**src/rtl/atan2_cordic.sv**
```systemverilog
// atan2_cordic: iterative CORDIC vectoring unit, o_th = atan2(i_y, i_x) in float32 radians
//   i_clk    clock, rising edge
//   i_rst_n  synchronous active-low reset
//   i_valid  request strobe, taken only while o_ready=1
//   i_x/i_y  float32 operands (cos-like / sin-like)
//   o_ready  high while idle
//   o_th     float32 angle in [-pi, +pi], held until the next result
//   o_valid  one-cycle pulse marking a new o_th
module atan2_cordic #(
  parameter int ITER = 24
) (
  input  logic        i_clk,
  input  logic        i_rst_n,
  input  logic        i_valid,
  input  logic [31:0] i_x,
  input  logic [31:0] i_y,
  output logic        o_ready,
  output logic [31:0] o_th,
  output logic        o_valid
);
  typedef enum logic [1:0] {IDLE, ALIGN, ROT, NORM} state_t;
  localparam logic signed [31:0] HALF_PI = 32'sd843314857;
  state_t r_state, w_next;
  logic [31:0] r_xin, r_yin, r_th;
  logic signed [33:0] r_x, r_y;
  logic signed [31:0] r_z;
  logic [4:0] r_cnt;
  logic r_valid;
  logic [7:0] w_xe, w_ye, w_d;
  logic [23:0] w_xm, w_ym;
  logic w_big_x, w_xneg, w_yneg, w_nan, w_zero;
  logic [33:0] w_xa, w_ya;
  logic signed [33:0] w_xs, w_ys, w_xsh, w_ysh;
  logic signed [31:0] w_atan;
  logic [31:0] w_zmag, w_th;
  logic [5:0] w_lz;
  logic [22:0] w_mant;
  // round(atan(2^-i) * 2^29)
  function automatic logic signed [31:0] atan_rom(input logic [4:0] i);
    case (i)
      5'd0:  atan_rom = 32'sd421657428;
      5'd1:  atan_rom = 32'sd248918915;
      5'd2:  atan_rom = 32'sd131521918;
      5'd3:  atan_rom = 32'sd66762579;
      5'd4:  atan_rom = 32'sd33510843;
      5'd5:  atan_rom = 32'sd16771758;
      5'd6:  atan_rom = 32'sd8387925;
      5'd7:  atan_rom = 32'sd4194219;
      5'd8:  atan_rom = 32'sd2097141;
      5'd9:  atan_rom = 32'sd1048575;
      5'd10: atan_rom = 32'sd524288;
      default: atan_rom = (i < 5'd30) ? (32'sd1 <<< (29 - i)) : 32'sd0;
    endcase
  endfunction
  assign w_xe = r_xin[30:23];
  assign w_ye = r_yin[30:23];
  assign w_nan = (w_xe == 8'hff) || (w_ye == 8'hff);
  assign w_zero = (w_xe == 8'h00) && (w_ye == 8'h00);
  assign w_xm = (w_xe == 8'h00) ? 24'd0 : {1'b1, r_xin[22:0]};
  assign w_ym = (w_ye == 8'h00) ? 24'd0 : {1'b1, r_yin[22:0]};
  assign w_big_x = w_xe >= w_ye;
  assign w_d = w_big_x ? w_xe - w_ye : w_ye - w_xe;
  // leading one of the larger operand lands on bit 30; shifts past 33 fall to zero
  assign w_xa = {3'b000, w_xm, 7'b0} >> (w_big_x ? 8'd0 : w_d);
  assign w_ya = {3'b000, w_ym, 7'b0} >> (w_big_x ? w_d : 8'd0);
  assign w_xs = r_xin[31] ? -w_xa : w_xa;
  assign w_ys = r_yin[31] ? -w_ya : w_ya;
  assign w_xneg = w_xs[33];
  assign w_yneg = w_ys[33];
  assign w_xsh = r_x >>> r_cnt;
  assign w_ysh = r_y >>> r_cnt;
  assign w_atan = atan_rom(r_cnt);
  assign w_zmag = r_z[31] ? 32'(-r_z) : 32'(r_z);
  always_comb begin
    w_lz = 6'd32;
    for (int k = 0; k < 32; k++) w_lz = w_zmag[k] ? 6'(31 - k) : w_lz;
  end
  assign w_mant = 23'((w_zmag << w_lz) >> 8);
  // value = mag * 2^-29 with leading one at bit (31-lz): biased exponent 129-lz
  assign w_th = w_nan ? 32'h7fc00000 :
                (w_zero || w_zmag == 32'd0) ? 32'h0 : {r_z[31], 8'(129 - w_lz), w_mant};
  always_comb begin
    w_next = r_state;
    case (r_state)
      IDLE:  w_next = i_valid ? ALIGN : IDLE;
      ALIGN: w_next = ROT;
      ROT:   w_next = (r_cnt == 5'(ITER - 1)) ? NORM : ROT;
      default: w_next = IDLE;
    endcase
  end
  always_ff @(posedge i_clk) begin
    if (!i_rst_n) begin
      r_state <= IDLE;
      r_cnt <= '0;
      r_valid <= 1'b0;
      r_th <= '0;
      r_xin <= '0;
      r_yin <= '0;
      r_x <= '0;
      r_y <= '0;
      r_z <= '0;
    end else begin
      r_state <= w_next;
      r_valid <= (r_state == NORM);
      if (r_state == IDLE && i_valid) begin
        r_xin <= i_x;
        r_yin <= i_y;
      end
      if (r_state == ALIGN) begin
        r_cnt <= '0;
        r_x <= w_xneg ? (w_yneg ? -w_ys : w_ys) : w_xs;
        r_y <= w_xneg ? (w_yneg ? w_xs : -w_xs) : w_ys;
        r_z <= w_xneg ? (w_yneg ? -HALF_PI : HALF_PI) : 32'sd0;
      end
      if (r_state == ROT) begin
        r_cnt <= r_cnt + 5'd1;
        r_x <= r_y[33] ? r_x - w_ysh : r_x + w_ysh;
        r_y <= r_y[33] ? r_y + w_xsh : r_y - w_xsh;
        r_z <= r_y[33] ? r_z - w_atan : r_z + w_atan;
      end
      if (r_state == NORM) begin
        r_cnt <= '0;
        r_th <= w_th;
      end
    end
  end
  assign o_ready = (r_state == IDLE);
  assign o_th = r_th;
  assign o_valid = r_valid;
endmodule

```
**config.mk**
```make
export PLATFORM = asap7
export DESIGN_NAME = atan2_cordic
export DESIGN_NICKNAME = d
export VERILOG_FILES = /design/src/rtl/atan2_cordic.sv
export SDC_FILE = /design/constraint.sdc
export NUM_CORES = 2
export LEC_CHECK = 0
export ABC_AREA = 1
export BUFFER_PORTS_ARGS = -buffer_cell BUFx2_ASAP7_75t_R
export CAP_MARGIN = 15
export CORE_MARGIN = 1.2
export CORE_UTILIZATION = 70
export CORNER = TC
export DETAILED_ROUTE_END_ITERATION = 8
export PLACE_DENSITY = 0.9
export SLEW_MARGIN = 20
export SYNTH_ARGS = -nofsm -noshare
export SYNTH_HDL_FRONTEND = slang
export SYNTH_SLANG_ARGS = --single-unit
```
**constraint.sdc**
```tcl
# times in ps, capacitances in fF
create_clock -name i_clk -period 1350 [get_ports i_clk]
set_input_delay 270 -clock i_clk [delete_from_list [all_inputs] [get_ports i_clk]]
set_output_delay 270 -clock i_clk [all_outputs]
set_load 5 [all_outputs]
```
==> impl_metrics.tcl <==
set metrics [dict create \
    hpwlAfterDp_microns 9573 \
    syn_inst 4995 \
    yosys-top-cells-area "NAND2x1 13%, DFFHQNx1 11%, NOR2x1 9.8%" \
    grt_pass1_vias 37320 \
    dpl_cell_area_sq_um 512.7 \
    cts.clk_slew.worst_paths_ps 17 \
    peakVddDrop_mv 3.141 \
    portBuffers 100 \
    reg2regPathDepth 32 \
    grt_max_degree 85 \
    fin_area_sq_um 519.6 \
    die_w_microns 29.55 \
    syn_area_sq_um 515.9 \
    r2r_setup_slack_ps 222 \
    synth_flop_cell "DFFHQNx1" \
    firstDrtPassIters 4 \
    vias 42000 \
    rr_startpoint "r_cnt[1]" \
    rsz0062_at_grt "false" \
    grt_util_all_layers_pct 16.25 \
    pwr-share-clk_pct 7.1 \
    startpoint "r_cnt[1]" \
    worstPathRequired_ps 1421 \
    avgSynthCellArea_sq_um 0.1033 \
    power_density_nw_per_um2 4723 \
    clock_skew_ps 9.115 \
    cts_max_level 1 \
    min_period_ps 1128 \
    outcome "completed" \
    swShare_pct 55.51 \
    clk_latency_ps 89 \
    min_path_type "reg2reg" \
    die_area_sq_um 873.1 \
    synth_cell_types 46 \
    cts_made_buffers 15 \
    die_y_microns 29.55 \
    num_rows 99 \
    postRouteAntennaNets 0 \
    grt_pass1_wl_microns 18760 \
    pwr-share-seq_pct 10.0 \
    power_uw 2454 \
    p_int_uw 1091 \
    endpoint_kind "flip-flop" \
    slew_headroom_pct 21.97 \
    total_leakage_power_uw 0.4611 \
    setup_viol_count_final 0 \
    synth_top_area_cell "NAND2x1" \
    slowest_stage "DFFHQNx2" \
    cts-root-buf "BUFx8" \
    ys_warn_count 1 \
    grt_overflow 0 \
    core_area_sq_um 723.2 \
    cts_tree "built" \
    clock_path_buffers 3 \
    crit_type "reg2reg" \
    routabilityCongestion 0.6572 \
    async_flop_share_pct 0 \
    synth_top_cell_area_share_pct 12.58 \
    timing.rr.end "r_y[33]" \
    synth.net_count 5069 \
    pin_count 101 \
    fin_nets 4956 \
    holdWs_ps 51.61 \
    drive_gt1_share_pct 21.71 \
    drt_wl_total_microns 12130 \
    setup_tns_ps 0 \
    viasPerCell 8.173 \
    post-route-period-util_pct 83.53 \
    cts-resized-gates 0 \
    fmax_mhz 886.8 \
    drt-initial-drc-count 977 \
    maxCapViolCount 0 \
    crit_end "r_y[33]" \
    clock-sinks 203 \
    synth_most_common_cell "NAND2x1" \
    postCtsSetupBuffers 0 \
    drc 0 \
    yosys-top-cells-count "742 x NAND2x1, 610 x INVx1, 576 x NOR2x1" \
    start_util_pct 71.35 \
    wl_per_cell_microns 2.360 \
    hold_buffers 0 \
    crit_fanout 46 \
    arrival_ps 1199 \
    tightestPinTransition_ps 249.7 \
    cp_common_cell "NAND2x1" \
    n_antenna_cell 0 \
    combPwrFrac_pct 82.9 \
    final_hold_viol_count 0 \
    critPathLaunchType "flip-flop" \
    max_stage_delay_ps 111 \
    area_growth_pct 0.7038 \
    switchingPower_uw 1362 \
    finalMaxSlewViolations 0 \
    ys_ff_latch 203 \
    ys_seq_area_share_pct 11.47 \
]
[per-stage QoR]
stage / std cells / setup slack [ps] / utilization, %
3_5_place_dp: 5111 / 253.5 / 70.90
6_report: 5139 / 222.3 / 71.85
5_1_grt: 5139 / 188.3 / 71.85
3_3_place_gp: 5108 / 265.7 / 70.84
2_1_floorplan: 4995 / 434.5 / -
4_1_cts: 5137 / 242.4 / 71.81
[per-layer routing]
| metal | part of all wire [%] | track usage (%) | wire length [microns] |
|---|---|---|---|
| M2 | 32 | 36.91 | 3850 |
| M3 | 51 | 35.00 | 6135 |
| M4 | 15 | 4.117 | 1814 |
| M5 | 2.6 | 2.360 | 317 |
| M6 | 0.099 | 0 | 12 |
| M7 | 0 | 0 | 0 |
[layout make-up]
| cell class | count | area (sq um) |
|---|---|---|
| Clock buffer | 22 | 6.153 |
| Fill cell | 3679 | 203.6 |
| Multi-Input combinational cell | 3900 | 407.9 |
| Clock inverter | 4 | 0.3937 |
| Inverter | 629 | 27.99 |
| Timing Repair Buffer | 133 | 10.59 |
| Sequential cell | 203 | 59.30 |
| Tap cell | 248 | 7.232 |
[sequential cells by signal (all words and copies together) (netlist names)]
register	flops
r_y	34
r_z	32
r_yin	32
r_xin	32
r_cnt	5
o_valid	1
r_x	34
o_th	31
r_state	2
[how the worst min path moves through the flow]
stage | from | endpoint | slack [ps] | depth (start not counted)
after CTS | o_th[6] | o_th[6] | 52 | 1
after floorplan | o_th[6] | o_th[6] | 50 | 1
after global routing | o_th[1] | o_th[1] | 54 | 1
final | o_th[6] | o_th[6] | 52 | 1
after detailed placement | o_th[6] | o_th[6] | 52 | 1
after global placement | o_th[6] | o_th[6] | 52 | 1
[power groups by stage]
stage	clock network [uW]	registers (uW)	logic [uW]
final	175	245	2030
after global routing	179	246	2110
after CTS	174	245	2010
after detailed placement	0	251	2000
after global placement	0	250	1970
after floorplan	0	238	1840
[kinds of logic (layout without fill, tap and decap cells)]
| family | count (synthesis) | after routing | share of synthesized area, % |
|---|---|---|---|
| compound gates | 1680 | 1680 | 35.72 |
| xor+xnor | 227 | 227 | 7.056 |
| fa+ha+maj | 14 | 14 | 0.4550 |
| buf+inv | 892 | 788 | 9.464 |
| flops | 203 | 203 | 11.47 |
| simple gates | 1979 | 1979 | 35.84 |
[cell usage in the layout (no fill, tap or decap), types with 102 or more instances in the layout]
master / count
NAND2x1: 742
INVx1: 602
NOR2x1: 576
AO21x1: 446
AOI21x1: 414
OAI21x1: 404
AND2x2: 277
OA21x2: 276
DFFHQNx1: 197
XOR2x2: 178
AND3x1: 129
BUFx2: 102
[critical path, delay by kind of cell (launching register included)]
kind            cells  cell delay (ps)
xor+xnor            2               75
flops               1              111
fa+ha+maj           2               60
simple gates       17              496
compound gates      9              212
buf+inv             2              133
(Power assumes the default switching activity.)
